File: src/rtl/state_dump_unit.sv
// Post-run state reader: streams register file, then data memory, over valid/ready.
// Optional trailing checksum word when DUMP_CHECKSUM_EN is defined.
module state_dump_unit #(
  parameter int DATA_W = 32,
  parameter int REG_AW = 3,
  parameter int MEM_AW = 5
) (
  input  logic              clk,
  input  logic              rst,
  input  logic              start,
  output logic              busy,
  output logic              done,
  output logic [REG_AW-1:0] rf_addr,
  input  logic [DATA_W-1:0] rf_data,
  output logic [MEM_AW-1:0] dm_addr,
  input  logic [DATA_W-1:0] dm_data,
  output logic              out_valid,
  input  logic              out_ready,
  output logic [DATA_W-1:0] out_data,
  output logic [1:0]        out_tag,
  output logic [MEM_AW-1:0] out_index,
  output logic              out_last
);

  typedef enum logic [2:0] {
    S_IDLE,
    S_REG,
    S_MEM,
`ifdef DUMP_CHECKSUM_EN
    S_CSUM,
`endif
    S_FIN
  } state_t;

  localparam logic [1:0] TAG_REG = 2'b00;
  localparam logic [1:0] TAG_MEM = 2'b01;
`ifdef DUMP_CHECKSUM_EN
  localparam logic [1:0] TAG_CSUM = 2'b10;
`endif

  localparam logic [MEM_AW-1:0] REG_LAST =
    MEM_AW'((1 << REG_AW) - 1);
  localparam logic [MEM_AW-1:0] MEM_LAST = '1;

  state_t            state_q, state_d;
  logic [MEM_AW-1:0] ptr_q, ptr_d;
  logic              valid_q, valid_d;
  logic [DATA_W-1:0] data_q, data_d;
  logic [1:0]        tag_q, tag_d;
  logic [MEM_AW-1:0] index_q, index_d;
  logic              last_q, last_d;
  logic              done_q, done_d;
`ifdef DUMP_CHECKSUM_EN
  logic [DATA_W-1:0] sum_q, sum_d;
`endif

  logic load;
  logic accept;

  assign load   = !valid_q || out_ready;
  assign accept = valid_q && out_ready;

  always_comb begin
    state_d = state_q;
    ptr_d   = ptr_q;
    valid_d = valid_q;
    data_d  = data_q;
    tag_d   = tag_q;
    index_d = index_q;
    last_d  = last_q;
    done_d  = 1'b0;
`ifdef DUMP_CHECKSUM_EN
    sum_d   = sum_q;
`endif
    // A drained word clears valid unless a new one loads below.
    if (accept) valid_d = 1'b0;

    unique case (state_q)
      S_IDLE: begin
        if (start) begin
          state_d = S_REG;
          ptr_d   = '0;
`ifdef DUMP_CHECKSUM_EN
          sum_d   = '0;
`endif
        end
      end
      S_REG: begin
        if (load) begin
          valid_d = 1'b1;
          data_d  = rf_data;
          tag_d   = TAG_REG;
          index_d = ptr_q;
          last_d  = 1'b0;
`ifdef DUMP_CHECKSUM_EN
          sum_d   = sum_q + rf_data;
`endif
          if (ptr_q == REG_LAST) begin
            state_d = S_MEM;
            ptr_d   = '0;
          end else begin
            ptr_d = ptr_q + MEM_AW'(1);
          end
        end
      end
      S_MEM: begin
        if (load) begin
          valid_d = 1'b1;
          data_d  = dm_data;
          tag_d   = TAG_MEM;
          index_d = ptr_q;
`ifdef DUMP_CHECKSUM_EN
          last_d  = 1'b0;
          sum_d   = sum_q + dm_data;
`else
          last_d  = (ptr_q == MEM_LAST);
`endif
          if (ptr_q == MEM_LAST) begin
            ptr_d = '0;
`ifdef DUMP_CHECKSUM_EN
            state_d = S_CSUM;
`else
            state_d = S_FIN;
`endif
          end else begin
            ptr_d = ptr_q + MEM_AW'(1);
          end
        end
      end
`ifdef DUMP_CHECKSUM_EN
      S_CSUM: begin
        if (load) begin
          valid_d = 1'b1;
          data_d  = sum_q;
          tag_d   = TAG_CSUM;
          index_d = '0;
          last_d  = 1'b1;
          state_d = S_FIN;
        end
      end
`endif
      S_FIN: begin
        if (accept) begin
          state_d = S_IDLE;
          done_d  = 1'b1;
        end
      end
      default: state_d = S_IDLE;
    endcase
  end

  always_ff @(posedge clk) begin
    if (rst) begin
      state_q <= S_IDLE;
      ptr_q   <= '0;
      valid_q <= 1'b0;
      data_q  <= '0;
      tag_q   <= '0;
      index_q <= '0;
      last_q  <= 1'b0;
      done_q  <= 1'b0;
`ifdef DUMP_CHECKSUM_EN
      sum_q   <= '0;
`endif
    end else begin
      state_q <= state_d;
      ptr_q   <= ptr_d;
      valid_q <= valid_d;
      data_q  <= data_d;
      tag_q   <= tag_d;
      index_q <= index_d;
      last_q  <= last_d;
      done_q  <= done_d;
`ifdef DUMP_CHECKSUM_EN
      sum_q   <= sum_d;
`endif
    end
  end

  assign busy      = (state_q != S_IDLE);
  assign done      = done_q;
  assign rf_addr   = (state_q == S_REG) ? ptr_q[REG_AW-1:0] : '0;
  assign dm_addr   = (state_q == S_MEM) ? ptr_q : '0;
  assign out_valid = valid_q;
  assign out_data  = data_q;
  assign out_tag   = tag_q;
  assign out_index = index_q;
  assign out_last  = last_q;

endmodule

File: config.mk
export PLATFORM = ihp-sg13g2
export DESIGN_NAME = state_dump_unit
export DESIGN_NICKNAME = d
export VERILOG_FILES = /design/src/rtl/state_dump_unit.sv
export SDC_FILE = /design/constraint.sdc
export NUM_CORES = 1
export LEC_CHECK = 0
export BUFFER_PORTS_ARGS = -buffer_cell sg13g2_buf_2
export CORE_UTILIZATION = 52
export CTS_CLUSTER_DIAMETER = 120
export DETAILED_ROUTE_END_ITERATION = 7
export GPL_TIMING_DRIVEN = 0
export PLACE_DENSITY = 0.85
export SYNTH_ARGS = -nofsm -noshare
export SYNTH_HDL_FRONTEND = slang
export SYNTH_SLANG_ARGS = --single-unit
File: constraint.sdc
create_clock -name clk -period 3.2 [get_ports clk]
set_clock_uncertainty 0.15 [all_clocks]
set_input_delay 0.64 -clock clk [delete_from_list [all_inputs] [get_ports clk]]
set_output_delay 0.64 -clock clk [all_outputs]
set_load 0.01 [all_outputs]
==> results of run 1 <==
state kept, by name (all words and copies together) (netlist names):
signal	count
state_q	2
out_index	5
done	1
ptr_q	5
out_data	32
out_last	1
out_valid	1
out_tag	1
through the flow:
stage                     utilization [%]  worst slack, ps  instance area [um^2]
after floorplan                         -             1700                  5230
after global placement               69.0             1510                  6290
after detailed placement             70.4             1010                  6420
after CTS                            71.9              740                  6550
after global routing                 72.0              622                  6560
final                                72.0              772                  6560
cells in the mapped netlist, types with 3 or more instances:
cell type and n:
a21oi_1 11, and2_1 7, buf_1 7, buf_2 3
buf_4 6, buf_8 4, dfrbpq_1 48, inv_1 6
mux2_1 33, nand2_1 16, nand2b_1 3, nor2_1 62
nor2_2 12, nor2b_1 5, nor3_1 26, nor3_2 10
o21ai_1 7
critical path: cells and delay by family, from the launching register on:
family                 cells  cell delay, ps
and+or+nand+nor            2             200
buffers and inverters      7            1020
DFF                        1             200
power breakdown:
group	switching [mW]	internal (mW)
sequential	0.0125	0.853
clock	0.123	0.103
combinational	0.0853	0.0887
final cells by class:
class | instances | share of cell area [%]
clock buffers | 9 | 1.99
flip-flops and latches | 48 | 35.8
multi-input cells | 208 | 33.3
repair buffers | 136 | 18.3
tie cells | 49 | 5.42
inverters | 6 | 0.498
plain buffers | 21 | 4.65
logic make-up after synthesis:
| kind of cell | count (synthesis) | share of synthesized area, % |
|---|---|---|
| compound gates | 23 | 4.60 |
| xor+xnor | 3 | 0.891 |
| buf+inv | 27 | 6.90 |
| flops | 48 | 48.1 |
| mux | 33 | 12.2 |
| other cells | 2 | 0.297 |
| simple gates | 149 | 27.0 |
routing by layer:
metal | up-vias | GRT usage [%]
Metal4 | 0 | 0.0271
Metal1 | 1327 | -
Metal2 | 1066 | 22.1
Metal5 | - | 0
Metal3 | 57 | 13.6
worst max path at each step:
stage,cells past startpoint,endpoint,slack [ps]
after detailed placement,9,dm_addr[4],1010
after global placement,6,dm_addr[3],1510
after global routing,9,dm_addr[4],620
after floorplan,5,dm_addr[3],1700
after CTS,9,dm_addr[3],740
final,9,dm_addr[3],770
==> flow_metrics.py, run 1 <==
metrics = {
    "status": {
        "status": "completed",
    },
    "critical_path": {
        "r2r-end": "out_data[20]$_SDFFE_PP0P_",
        "reg2reg_depth": 11,
        "crit_path_top_delay_cell": "buf_1",
        "worstSetupPathType": "reg -> out",
        "worstPathMaxFanout": 8,
        "cp-end-kind": "output port",
        "timing.rr.start": "state_q[0]$_SDFFE_PP0P_",
        "ff2ff_setup_slack_ps": 1150,
        "cpPeakStageDelay_ps": 220,
        "crit_chain": "buf_8 -> buf_1 -> nand2b_1 -> buf_2 -> buf_1 -> buf_2 -> buf_1 -> nor2_1 -> buf_2",
        "crit_arrival_ps": 1640,
        "cp_data_required_time_ps": 2410,
        "critPathLaunchType": "flip-flop",
        "critPathLaunch": "state_q[0]$_SDFFE_PP0P_",
    },
    "routing": {
        "drcViolationCount": 0,
        "drtAntennaViolNets": 0,
        "viasPerCell": 5.14,
        "routed.top_layer": "Metal4",
        "wl_metal4_um": 334,
        "dr_total_vias": 2450,
        "metal2_length_mm": 5.67,
        "wire_per_inst_um": 22.7,
        "totalWireLength_mm": 10.8,
        "drt_first_pass_iters": 4,
        "dr_wl_metal3_mm": 4.84,
        "drt_iter0_markers": 102,
    },
    "sta": {
        "fin_crit_ps": 2430,
        "whs_ps": 153,
        "finalSetupViolCount": 0,
        "timing.fmax_mhz": 412,
        "maxSlewViolCount": 0,
        "fin_crit_sh_pct": 75.9,
        "slew_headroom_pct": 87.9,
        "hold_viol": 0,
        "drv_fanout": 0,
        "tns_ps": 0,
        "max_slew.worst_pin.slew_ps": 304,
        "rsz0062_at_grt": "false",
    },
    "power_and_ir_drop": {
        "ir_drop_v": 0.00164,
        "p_total_mw": 1.27,
        "powerDensity_nw_per_um2": 193,
        "cellLeakagePower_nw": 193,
    },
    "finish": {
        "layout_commonest_cell": "buf_2",
        "fillers": 469,
        "stdcell_count": 477,
        "seq_area_um2": 2350,
        "nets": 547,
        "drive_above_1_share_pct": 34.0,
        "syn_to_final_growth_pct": 34.2,
        "diodes": 0,
        "mostFrequentLayoutCells": "buf_2, nor2_1, dfrbpq_1, tiehi, mux2_1",
        "multiInputGateArea_um2": 2190,
    },
    "hold_path": {
        "hold_start": "out_index[1]$_SDFFE_PP0P_",
        "whs_endpoint": "out_index[1]$_SDFFE_PP0P_",
        "hold_path.class": "reg -> reg",
        "holdPathStages": 2,
    },
    "logic_synthesis": {
        "ys_ff_latch": 48,
        "synthTopCellsByArea": "dfrbpq_1, mux2_1, nor2_1, nor3_1, nor3_2",
        "netlist_area_um2": 4890,
        "ys_types": 31,
        "ys_warn_count": 1,
        "synth_top_cell_by_area": "dfrbpq_1",
        "yosysSeqAreaShare_pct": 48.1,
        "synth_flop_cell": "dfrbpq_1",
        "syn_area_per_cell_um2": 17.2,
        "synth_top_area_share_pct": 48.1,
        "synthCells": 285,
    },
    "floorplanning": {
        "ios": 119,
        "rows": 25,
        "initial_core_util_pct": 53.6,
        "fp.dieArea_um2": 17400,
        "die_h_um": 132,
        "num_tap_cells": 0,
        "fp.dieW_um": 132,
        "core-area_um2": 9120,
    },
    "clock_tree": {
        "cts_setup_buffers": 0,
        "numCtsBuffers": 9,
        "cts_resized": 0,
        "clock_sinks": 48,
        "clk_pin_slew_ps": 50,
        "cts_hold_buffers": 0,
        "clock_latency_ps": 220,
        "cts_root_buf": "buf_4",
        "cts_tree": "built",
        "htree_num_levels": 3,
        "max-clock-path-buffers": 2,
    },
    "global_routing": {
        "overflow": 0,
        "antenna_found_initial": 0,
        "grt_pass1_vias": 2658,
        "track_usage_pct": 8.67,
        "grt_max_degree": 11,
        "grt_pass1_wl_mm": 17.0,
    },
    "run": {
        "maxCapViolCount": 0,
    },
    "place": {
        "gp_congestion": 0.506,
        "dp.cells": 467,
        "io_buffer_count": 117,
        "dp_hpwl_mm": 9.03,
    },
}
Power figures use the tool's default switching activity.
==> run 2: changes to the inputs <==
--- a/config.mk
+++ b/config.mk
@@ -5,12 +5,13 @@
 export SDC_FILE = /design/constraint.sdc
 export NUM_CORES = 1
 export LEC_CHECK = 0
+export ABC_AREA = 1
 export BUFFER_PORTS_ARGS = -buffer_cell sg13g2_buf_2
-export CORE_UTILIZATION = 52
+export CORE_UTILIZATION = 49
 export CTS_CLUSTER_DIAMETER = 120
 export DETAILED_ROUTE_END_ITERATION = 7
 export GPL_TIMING_DRIVEN = 0
-export PLACE_DENSITY = 0.85
+export PLACE_DENSITY = 0.82
 export SYNTH_ARGS = -nofsm -noshare
 export SYNTH_HDL_FRONTEND = slang
 export SYNTH_SLANG_ARGS = --single-unit
==> constraint.sdc (replaced) <==
create_clock -name clk -period 2.3 [get_ports clk]
set_clock_uncertainty 0.15 [all_clocks]
set_input_delay 0.46 -clock clk [delete_from_list [all_inputs] [get_ports clk]]
set_output_delay 0.46 -clock clk [all_outputs]
set_load 0.01 [all_outputs]
==> flow_metrics.py, run 2 <==
metrics = {
    "logic_synthesis": {
        "ys_ff_latch": 48,
        "synth_compound_area_share_pct": 23.9,
        "yosys.area_share.simple_pct": 15.8,
        "netlist_area_um2": 4430,
        "ys_top_cells_by_count": "a21oi_1, dfrbpq_1, o21ai_1, nor2b_1, nand2_1",
        "ys_types": 20,
        "synth_flop_cell": "dfrbpq_1",
        "yosysSeqAreaShare_pct": 53.0,
        "ys_warn_count": 1,
        "muxShareOfSynthArea_pct": 0,
        "synthCells": 285,
        "syn_area_per_cell_um2": 15.6,
        "yosysMostFrequentCell": "a21oi_1",
        "synth_xor_area_share_pct": 0.327,
        "synth_comb_area_leader": "compound AO/OA/AOI/OAI gates",
        "synthTopCellsByArea": "dfrbpq_1, a21oi_1, o21ai_1, nor2b_1, nand2_1",
        "synth_top_area_share_pct": 53.0,
        "synth_top_cell_by_area": "dfrbpq_1",
    },
    "sta": {
        "drv_fanout": 0,
        "fin_crit_ps": 1800,
        "max_slew.worst_pin.slew_ps": 247,
        "finalSetupViolCount": 0,
        "tns_ps": 0,
        "rsz0062_at_grt": "false",
        "slew_headroom_pct": 90.2,
        "hold_viol": 0,
        "timing.fmax_mhz": 555,
        "maxSlewViolCount": 0,
        "fin_crit_sh_pct": 78.4,
    },
    "critical_path": {
        "ff2ff_setup_slack_ps": 500,
        "cp_data_required_time_ps": 2250,
        "worstPathMaxFanout": 8,
        "cp-endpoint": "out_last$_SDFFE_PP0P_",
        "critPathLaunch": "state_q[1]$_SDFFE_PP0P_",
        "reg2reg_depth": 9,
        "worstSetupPathType": "reg -> reg",
        "timing.rr.start": "state_q[1]$_SDFFE_PP0P_",
        "critPathLaunchType": "flip-flop",
        "r2r-end": "out_last$_SDFFE_PP0P_",
        "cp-end-kind": "flip-flop",
        "crit_arrival_ps": 1760,
    },
    "clock_tree": {
        "cts_tree": "built",
        "clock_latency_ps": 230,
        "cts_resized": 0,
        "numCtsBuffers": 9,
        "max-clock-path-buffers": 2,
        "cts_hold_buffers": 0,
        "clock_sinks": 48,
        "htree_num_levels": 3,
        "cts_setup_buffers": 0,
        "clk_pin_slew_ps": 50,
        "cts_root_buf": "buf_4",
    },
    "finish": {
        "mostFrequentLayoutCells": "buf_2, a21oi_1, dfrbpq_1, tiehi, o21ai_1",
        "fillers": 444,
        "drive_above_1_share_pct": 29.6,
        "syn_to_final_growth_pct": 37.7,
        "fin_util_pct": 71.2,
        "diodes": 0,
        "layout_commonest_cell": "buf_2",
        "nets": 547,
        "largest_reg_flops": 32,
    },
    "routing": {
        "wire_per_inst_um": 23.1,
        "drtAntennaViolNets": 0,
        "drt_first_pass_iters": 4,
        "drcViolationCount": 0,
        "viasPerCell": 5.25,
        "dr_total_vias": 2504,
        "totalWireLength_mm": 11.0,
        "drt_iter0_markers": 114,
    },
    "floorplanning": {
        "ios": 119,
        "initial_core_util_pct": 51.7,
        "fp.dieArea_um2": 16900,
        "num_tap_cells": 0,
        "rows": 24,
        "die_h_um": 130,
        "fp.dieW_um": 130,
        "core-area_um2": 8580,
    },
    "global_routing": {
        "track_usage_pct": 8.79,
        "overflow": 0,
        "grt_pass1_vias": 2586,
        "antenna_found_initial": 0,
        "grt_pass1_wl_mm": 16.8,
        "grt_max_degree": 9,
    },
    "place": {
        "dp_hpwl_mm": 9.25,
        "io_buffer_count": 117,
        "gp_congestion": 0.569,
    },
    "status": {
        "status": "completed",
    },
    "hold_path": {
        "hold_path.class": "reg -> reg",
    },
    "run": {
        "maxCapViolCount": 0,
    },
    "power_and_ir_drop": {
        "powerDensity_nw_per_um2": 523,
        "ir_drop_v": 0.00664,
        "cellLeakagePower_nw": 187,
    },
}
[run 2: cell types whose count changed in the layout (fill, tap and decap cells not counted), moves of 10 or more]
cell / delta
nor3_2: -10
nor2_1: -46
nor3_1: -26
o21ai_1: +33
mux2_1: -33
nor2b_1: +28
nor2_2: -11
a21oi_1: +66
[run 2: layer usage]
layer / vias to the layer above / wire length, um / track usage [%]
Metal2: 1130 / 5760 / 21.9
Metal5: - / 0 / 0
Metal3: 36 / 5080 / 14.2
Metal1: 1338 / - / -
Metal4: 0 / 167 / 0
[run 2: kinds of logic (layout without fill, tap and decap cells)]
group / count (synthesis) / after routing
XOR/XNOR: 1 / 1
flip-flops: 48 / 48
buffers and inverters: 34 / 179
AND/OR/NAND/NOR: 83 / 83
other: 2 / 49
AO/OA/AOI/OAI: 117 / 117
[run 2: stage by stage]
stage / cells / power (mW) / instance area, um^2 / setup WS [ps] / hold slack [ps]
CTS: 477 / 3.21 / 6110 / 495 / 142
finish: 477 / 3.19 / 6110 / 497 / 138
floorplan: 332 / 2.37 / 4780 / 1040 / 126
global placement: 449 / 2.78 / 5840 / 850 / 126
global route: 477 / 3.39 / 6110 / 370 / 154
detailed placement: 468 / 2.89 / 5970 / 338 / 130
[run 2: how the worst min path moves through the flow]
stage,from,end,cells past startpoint
6_report,out_index[0]$_SDFFE_PP0P_,out_index[0]$_SDFFE_PP0P_,2
3_5_place_dp,out_index[0]$_SDFFE_PP0P_,out_index[0]$_SDFFE_PP0P_,2
4_1_cts,out_index[0]$_SDFFE_PP0P_,out_index[0]$_SDFFE_PP0P_,2
3_3_place_gp,out_index[0]$_SDFFE_PP0P_,out_index[0]$_SDFFE_PP0P_,2
5_1_grt,out_index[0]$_SDFFE_PP0P_,out_index[0]$_SDFFE_PP0P_,2
2_1_floorplan,ptr_q[3]$_SDFFE_PP0P_,ptr_q[3]$_SDFFE_PP0P_,2
[run 2: critical path, cell delays in order, from the launching register on]
cell	delay, ps
dfrbpq_1	250
xor2_1	200
nand2_2	190
inv_4	60
buf_8	70
buf_1	220
buf_8	140
buf_1	180
nand3_1	130
a21oi_1	80
[run 2: power breakdown]
| part | total, mW | switching [mW] | internal [mW] |
|---|---|---|---|
| registers | 1.56 | 0.0896 | 1.47 |
| logic | 1.31 | 0.780 | 0.534 |
| clock network | 0.314 | 0.170 | 0.144 |
[run 2: area by class of cell]
cell class              instances  area, um^2  share of cell area [%]
tie cells                      49         356                    5.82
flip-flops and latches         48        2350                    38.5
plain buffers                  20         209                    3.42
repair buffers                136        1200                    19.6
multi-input cells             201        1780                    29.1
inverters                      14        81.6                    1.34
clock buffers                   9         131                    2.14
